==> src/rtl/dualport_fifo_ctrl_pkg.sv <==
// Shared sizing for the dual-port-RAM FIFO controller: default widths,
// depth derivation and the width of the occupancy count.
package dualport_fifo_ctrl_pkg;

   localparam int AW_DEF = 6;
   localparam int DW_DEF = 16;

   function automatic int depth_of(input int aw);
      return 1 << aw;
   endfunction

   // The count must hold DEPTH in RAM plus one word parked in the RAM's doa latch.
   function automatic int level_width(input int aw);
      return aw + 1;
   endfunction

endpackage

==> src/rtl/dualport_fifo_ctrl.sv <==
// First-word-fall-through FIFO controller driving a 1RW+1W dual-port RAM:
// port B takes pushes, port A reads ahead into the RAM's registered doa latch.
module dualport_fifo_ctrl
   import dualport_fifo_ctrl_pkg::*;
#(
   parameter int AW = AW_DEF,
   parameter int DW = DW_DEF
) (
   input  logic          clk,
   input  logic          rst,
   input  logic          flush,
   input  logic          in_valid,
   output logic          in_ready,
   input  logic [DW-1:0] in_data,
   output logic          out_valid,
   input  logic          out_ready,
   output logic [DW-1:0] out_data,
   output logic [AW:0]   level,
   output logic          mem_ena,
   output logic          mem_wea,
   output logic [AW-1:0] mem_addra,
   output logic          mem_enb,
   output logic [AW-1:0] mem_addrb,
   output logic [DW-1:0] mem_dib,
   input  logic [DW-1:0] mem_doa
);

   localparam int            DEPTH    = depth_of(AW);
   localparam int            CW       = level_width(AW);
   localparam logic [CW-1:0] CNT_FULL = CW'(DEPTH);
   localparam logic [CW-1:0] CNT_ONE  = CW'(1);
   localparam logic [AW-1:0] PTR_ONE  = AW'(1);

   logic [AW-1:0] wr_ptr_reg, wr_ptr_next;
   logic [AW-1:0] rd_ptr_reg, rd_ptr_next;
   logic [CW-1:0] mem_cnt_reg, mem_cnt_next;
   logic [CW-1:0] level_reg, level_next;
   logic          out_valid_reg, out_valid_next;
   logic          in_ready_reg, in_ready_next;
   logic          push;
   logic          issue;

   // A word written this cycle only counts towards mem_cnt next cycle, so a
   // read can never target the address being written.
   always_comb begin
      push  = in_valid & in_ready_reg & ~flush;
      issue = (mem_cnt_reg != '0) & (~out_valid_reg | out_ready) & ~flush;
   end

   always_comb begin
      wr_ptr_next    = wr_ptr_reg;
      rd_ptr_next    = rd_ptr_reg;
      mem_cnt_next   = mem_cnt_reg;
      out_valid_next = out_valid_reg;

      if (flush) begin
         wr_ptr_next    = '0;
         rd_ptr_next    = '0;
         mem_cnt_next   = '0;
         out_valid_next = 1'b0;
      end else begin
         if (push) begin
            wr_ptr_next = wr_ptr_reg + PTR_ONE;
         end
         if (issue) begin
            rd_ptr_next = rd_ptr_reg + PTR_ONE;
         end
         case ({push, issue})
            2'b10:   mem_cnt_next = mem_cnt_reg + CNT_ONE;
            2'b01:   mem_cnt_next = mem_cnt_reg - CNT_ONE;
            default: mem_cnt_next = mem_cnt_reg;
         endcase
         out_valid_next = issue | (out_valid_reg & ~out_ready);
      end

      in_ready_next = (mem_cnt_next != CNT_FULL);
      level_next    = mem_cnt_next + {{AW{1'b0}}, out_valid_next};
   end

   always_ff @(posedge clk or posedge rst) begin
      if (rst) begin
         wr_ptr_reg    <= '0;
         rd_ptr_reg    <= '0;
         mem_cnt_reg   <= '0;
         level_reg     <= '0;
         out_valid_reg <= 1'b0;
         in_ready_reg  <= 1'b1;
      end else begin
         wr_ptr_reg    <= wr_ptr_next;
         rd_ptr_reg    <= rd_ptr_next;
         mem_cnt_reg   <= mem_cnt_next;
         level_reg     <= level_next;
         out_valid_reg <= out_valid_next;
         in_ready_reg  <= in_ready_next;
      end
   end

   assign in_ready  = in_ready_reg;
   assign out_valid = out_valid_reg;
   assign level     = level_reg;

   // The RAM's doa latch is the head register; holding ena low freezes it.
   assign out_data  = mem_doa;
   assign mem_ena   = issue;
   assign mem_wea   = 1'b0;
   assign mem_addra = rd_ptr_reg;
   assign mem_enb   = push;
   assign mem_addrb = wr_ptr_reg;
   assign mem_dib   = in_data;

endmodule

==> config.mk <==
export PLATFORM = asap7
export DESIGN_NAME = dualport_fifo_ctrl
export DESIGN_NICKNAME = d
export VERILOG_FILES = /design/src/rtl/dualport_fifo_ctrl_pkg.sv /design/src/rtl/dualport_fifo_ctrl.sv
export SDC_FILE = /design/constraint.sdc
export NUM_CORES = 1
export LEC_CHECK = 0
export CAP_MARGIN = 20
export CELL_PAD_IN_SITES_DETAIL_PLACEMENT = 1
export CELL_PAD_IN_SITES_GLOBAL_PLACEMENT = 1
export CORE_UTILIZATION = 47
export CORNER = TC
export CTS_CLUSTER_SIZE = 25
export DETAILED_ROUTE_END_ITERATION = 10
export DONT_BUFFER_PORTS = 1
export HOLD_SLACK_MARGIN = 15.0
export PLACE_DENSITY = 0.9
export SYNTH_ARGS = -nofsm -noshare
export SYNTH_HDL_FRONTEND = slang
export SYNTH_SLANG_ARGS = --single-unit
==> constraint.sdc <==
# times in ps, capacitances in fF
create_clock -name clk -period 530 [get_ports clk]
set_input_delay 106 -clock clk [delete_from_list [all_inputs] [get_ports clk]]
set_output_delay 106 -clock clk [all_outputs]
set_load 1 [all_outputs]
==> out/metrics.yaml, run 1 <==
worst_slew_pin_slew_ps: 158.9
finalWeightedCongestion: 0.5114
dp_cells: 272
clk_pin_slew_ps: 48
power_density_nw_per_um2: 8600
firstDrtPassIters: 4
hp-start: "flush"
grt_use_m4: 0.02262
dr.first_iter.drc_count: 45
drc: 0
setup_tns_ps: 0
finalCritPeriodShare: 0.9224
dpl.hpwl_um: 422.3
wl_um: 536
chipHeight_um: 9.781
dr_wl_m4_um: 61
min_to: "mem_addra[1]"
slowest_stage: "DFFASRHQNx1"
busiest_layer: "M2"
areaGrowthSynthToFinish_pct: 1.076
diodes: 0
layout_setup_ws_ps: 41.11
drive_above_1_share: 0.2227
period_needed_ps: 488.9
worstPathMaxFanout: 12
grtUsagem3: 0.1368
viasPerCell: 6.707
numCtsBuffers: 3
worstSetupPathType: "reg2reg"
io_pins: 93
core_area_um2: 58.38
wl_per_cell_um: 1.942
fp.dieW_um: 9.781
reg2reg_slack_ps: 41
fin_skew_ps: 5.670
ir_drop_uv: 1823
rows: 28
arrival_ps: 532
final_core_util: 0.4928
power.total_mw: 0.2474
grt_pass1_wl_um: 852
multiInputGateArea_um2: 12.68
ys_seq_area_frac: 0.3730
synth_area_um2: 28.46
grt_use_m2: 0.1506
synthFlopType: "DFFASRHQNx1"
ant_nets: 0
vias: 1851
rsz0062_at_grt: "false"
cts_tree: "done"
grt_use_total: 0.06826
wl_m2_um: 185
cp_cell_sequence: "AND4x2, AO221x2, INVx3, NAND2x1, INVx2, FAx1, INVx1, AND4x1, AO32x1, OA211x2, OA211x2, AND3x1, XOR2x2"
p_leak_nw: 18.22
timing.hold.ws_ps: 36.72
syn_area_per_cell_um2: 0.1265
r2r-start: "mem_cnt_reg[5]"
rr_endpoint: "level[5]"
htree_num_levels: 1
post-cts-setup-buffer-count: 0
synthDistinctLibCells: 39
cts_root_buffer: "BUFx2"
grt_start_max_net_pins: 21
fillers: 421
cts.hold.buffers_added: 0
register_area_um2: 10.61
synth_warnings: 1
clock_path_buffers: 2
cp-end-kind: "flip-flop"
slowest_delay_ps: 80
start_util: 0.4875
grt_overflow: 0
synthArstFlopShare: 1.000
cts_resized: 0
cts_sinks: 28
max_slew_margin: 0.5034
post_dp_cell_area_um2: 28.47
r2r_cells: 13
stdcell_area_um2: 28.77
synthCells: 225
path_common_cell: "OA211x2"
status: "finished clean"
stdcell_count: 276
hold_depth: 1
report.final.hold_viol_count: 0
grt_pass1_vias: 1730
max-cap-violations: 0
place_ws_ps: 49.49
io_buffers: 0
hp-class: "in2reg"
setup_viol: 0
drv_slew: 0
routed-wl-m3_um: 262
clock_latency_ps: 53
final_nets: 259
max_freq_ghz: 2.045
cp.required_ps: 573
crit_path_start_kind: "flip-flop"
dieArea_um2: 95.67
yosys_register_bits: 28
-- synthesized netlist by cell type (2+ instances only) --
cell type / count / area share
OA21x2: 4 / 0.014
OR4x1: 7 / 0.025
OA31x2: 2 / 0.015
OR2x2: 5 / 0.015
AND3x1: 17 / 0.052
OR5x1: 2 / 0.0082
INVx1: 35 / 0.054
AND5x1: 3 / 0.012
NOR3x1: 2 / 0.011
NOR2x1: 7 / 0.022
XNOR2x2: 8 / 0.045
OA211x2: 4 / 0.016
NAND2x1: 12 / 0.037
AO32x1: 2 / 0.0082
BUFx2: 40 / 0.10
AND2x2: 8 / 0.025
OAI21x1: 4 / 0.016
XOR2x2: 3 / 0.017
AO21x1: 4 / 0.012
AND4x1: 4 / 0.014
AO221x1: 2 / 0.010
DFFASRHQNx1: 28 / 0.37
OR3x1: 6 / 0.018
-- where the power goes --
group	switching (mW)	leakage, nW	internal, mW
logic	0.0781	13.6	0.0631
clock network	0.0194	0.281	0.00675
registers	0.0111	4.29	0.0688
-- how the worst max path moves through the flow --
| stage | from | to | slack (ps) |
|---|---|---|---|
| final | mem_cnt_reg[5] | level[5] | 41 |
| after global routing | mem_cnt_reg[5] | level[5] | 27 |
| after CTS | mem_cnt_reg[5] | level[5] | 44 |
| after detailed placement | mem_cnt_reg[5] | level[5] | 49 |
| after global placement | out_ready | level[6] | 59 |
| after floorplan | mem_cnt_reg[4] | level[5] | 33 |
-- area by class of cell --
class / count / area share
Sequential cell: 28 / 0.3690
Multi-Input combinational cell: 115 / 0.4410
Clock inverter: 1 / 0.002534
Tie cell: 29 / 0.04410
Clock buffer: 3 / 0.007603
Tap cell: 56 / 0.05677
Timing Repair Buffer: 7 / 0.02129
Inverter: 37 / 0.05778
-- worst max-delay path, delay by kind of cell (launching register included) --
kind,cells,cell delay (ps)
AO/OA/AOI/OAI,4,156
buffers and inverters,3,59
XOR/XNOR,1,33
AND/OR/NAND/NOR,4,119
flip-flops,1,80
adder cells (fa/ha/maj),1,28
-- routing by layer --
| metal | up-vias | part of all wire |
|---|---|---|
| M1 | 662 | - |
| M2 | 977 | 0.35 |
| M3 | 130 | 0.49 |
| M4 | 70 | 0.11 |
| M5 | 12 | 0.047 |
| M6 | 0 | 0.0019 |
| M7 | - | 0 |
-- placed cells by master, fill, tap and decap left out, types with 4 or more instances in the layout --
master	n
AND2x2	8
NAND2x1	12
AO21x1	4
OR3x1	6
XNOR2x2	8
AND4x1	4
OAI21x1	4
OR2x2	5
INVx1	35
TIEHIx1	28
OR4x1	7
OA21x2	4
OA211x2	4
AND3x1	17
BUFx3	7
DFFASRHQNx1	28
NOR2x1	7
-- cells by family after synthesis --
family,Yosys count,synth area share
buf+inv,80,0.1783
simple gates,74,0.2444
compound gates,28,0.1260
flops,28,0.3730
xor+xnor,12,0.06814
other cells,2,0.003074
fa+ha+maj,1,0.007172
No activity file was read; power rests on OpenSTA's default activity.
==> run 2, diff against run 1 <==
Settings changed: ABC_AREA set to 1.
==> run 2 against run 1 <==
- sequential share of layout area is 0.59 points lower
- die area is 1.9% higher
- sequential power is 8.9% higher
- maximum frequency is 9.4% higher
- via count is 5.0% lower
- worst setup slack better by 42 ps
- combinational power is 17% higher
- largest cell class unchanged
- largest power group unchanged
==> out/metrics.yaml, run 2 <==
synth_comb_area_leader: "simple AND/OR/NAND/NOR gates"
slowest_stage: "DFFASRHQNx1"
clk_pin_slew_ps: 45
layout_common_cells: "INVx1 (39), DFFASRHQNx1 (28), TIEHIx1 (28)"
register_area_um2: 10.61
cts_root_buffer: "BUFx2"
vias: 1758
drive_above_1_share: 0.1630
synth_warnings: 1
hp-class: "in2reg"
htree_num_levels: 1
yosysTopAreaCell: "DFFASRHQNx1"
rows: 28
stdcell_count: 283
status: "finished clean"
cts_sinks: 28
drc: 0
worst_slew_pin_slew_ps: 120.7
synthDistinctLibCells: 30
final_nets: 267
setup_viol: 0
syn_area_per_cell_um2: 0.1251
hp-start: "flush"
crit_path_start_kind: "flip-flop"
multiInputGateArea_um2: 13.25
synth_fa_ha_area_frac: 0.007004
dp_cells: 280
synth-xor-area-share: 0.06703
wl_um: 526
io_pins: 93
grt_pass1_wl_um: 851
grt_use_total: 0.06764
yosys_register_bits: 28
clock_path_buffers: 2
clock_latency_ps: 51
post-cts-setup-buffer-count: 0
synthArstFlopShare: 1.000
grt_pass1_vias: 1743
dr.first_iter.drc_count: 36
fillers: 407
drv_slew: 0
ant_nets: 0
arrival_ps: 485
cts.hold.buffers_added: 0
final_common_cell: "INVx1"
viasPerCell: 6.212
crit_family: "simple AND/OR/NAND/NOR gates"
synth_common_cells: "INVx1 (39), BUFx2 (34), DFFASRHQNx1 (28), NAND2x1 (18)"
io_buffers: 0
path_common_cell: "NAND2x1"
grt_start_max_net_pins: 16
report.final.hold_viol_count: 0
period_needed_ps: 446.7
r2r-start: "mem_cnt_reg[4]"
wl_per_cell_um: 1.859
startpoint: "mem_cnt_reg[4]"
chipHeight_um: 9.874
power_density_nw_per_um2: 9417
grt_overflow: 0
ir_drop_uv: 2079
yosysTopAreaCellShare: 0.3642
cp.required_ps: 568
finalWeightedCongestion: 0.5061
max-cap-violations: 0
fin_skew_ps: 4.830
diodes: 0
synthSimpleGateAreaFrac: 0.2371
ys_seq_area_frac: 0.3642
finalCritPeriodShare: 0.8429
setup_tns_ps: 0
cts_tree: "done"
max_freq_ghz: 2.239
worst-path-buf-inv: 1
start_util: 0.4924
timing.hold.ws_ps: 52.23
p_leak_nw: 17.63
synth_area_um2: 29.15
max_slew_margin: 0.6227
synthCells: 233
fp.dieW_um: 9.874
numCtsBuffers: 3
cp_cell_sequence: "NAND2x1, NOR2x2, AOI21x1, NAND2x2, INVx3, FAx1, AOI21x1, NAND2x1, NOR2x1, NAND2x1, NOR2x1, NAND3x1, XOR2x1"
slowest_delay_ps: 87
core_area_um2: 59.19
rsz0062_at_grt: "false"
areaGrowthSynthToFinish_pct: 0.3016
worstSetupPathType: "reg2reg"
synth_area_leaders: "DFFASRHQNx1 (36%), BUFx2 (8.5%), INVx1 (5.9%)"
synthFlopType: "DFFASRHQNx1"
cp-end-kind: "flip-flop"
cts_resized: 0
synth_compound_area_frac: 0.1436
firstDrtPassIters: 4
final_core_util: 0.4938
dieArea_um2: 97.50
yosysMostFrequentCell: "INVx1"
worstPathMaxFanout: 8
dpl.hpwl_um: 442.2
run 2: cell count changes after synthesis, sizes merged, moves of 8 or more:
cell	change
AO21	+11
NOR2	+10
NAND2	+8
AOI21	+13
NAND3	+8
run 2: layout make-up:
| class | instances | share of cell area |
|---|---|---|
| timing repair buffer | 2 | 0.005985 |
| sequential | 28 | 0.3631 |
| clock buffer | 3 | 0.007481 |
| tie | 29 | 0.04339 |
| inverter | 44 | 0.07082 |
| multi-input combinational | 121 | 0.4534 |
| tap | 56 | 0.05586 |
run 2: logic make-up (layout without fill, tap and decap cells):
kind of cell / count (synthesis) / after routing
adder cells (fa/ha/maj): 1 / 1
AO/OA/AOI/OAI: 40 / 40
buffers and inverters: 82 / 49
AND/OR/NAND/NOR: 68 / 68
flip-flops: 28 / 28
XOR/XNOR: 12 / 12
other: 2 / 29
run 2: per-stage QoR:
| stage | power [mW] | setup slack [ps] | area (µm²) |
|---|---|---|---|
| 2_1_floorplan | 0.2483 | 75.36 | 30.33 |
| 3_3_place_gp | 0.2519 | 88.32 | 29.01 |
| 3_5_place_dp | 0.2551 | 76.99 | 29.01 |
| 4_1_cts | 0.2781 | 82.70 | 29.23 |
| 5_1_grt | 0.2879 | 58.39 | 29.23 |
| 6_report | 0.2753 | 83.27 | 29.23 |
run 2: worst paths after layout:
check	cells past startpoint	slack, ps	endpoint
setup / recovery	13	83	level[6]
hold / removal	2	52	mem_addra[2]
setup reg to reg	13	83	level[6]
hold reg to reg	1	67	mem_addra[5]
max in group asynchronous	2	371	in_ready
min in group asynchronous	1	56	level[1]
run 2: layer usage:
metal / vias up / GRT usage / wire [µm]
M7: - / 0 / 0
M6: 0 / 0.002005 / 0
M5: 6 / 0.02412 / 33
M4: 76 / 0.02935 / 61
M3: 84 / 0.1428 / 257
M2: 954 / 0.1316 / 174
M1: 638 / - / -
run 2: where the power goes:
part / total (mW) / internal, mW / switching, mW
registers: 0.0870 / 0.0697 / 0.0172
logic: 0.165 / 0.0656 / 0.0989
clock network: 0.0238 / 0.00597 / 0.0178
total: 0.275 / 0.141 / 0.134
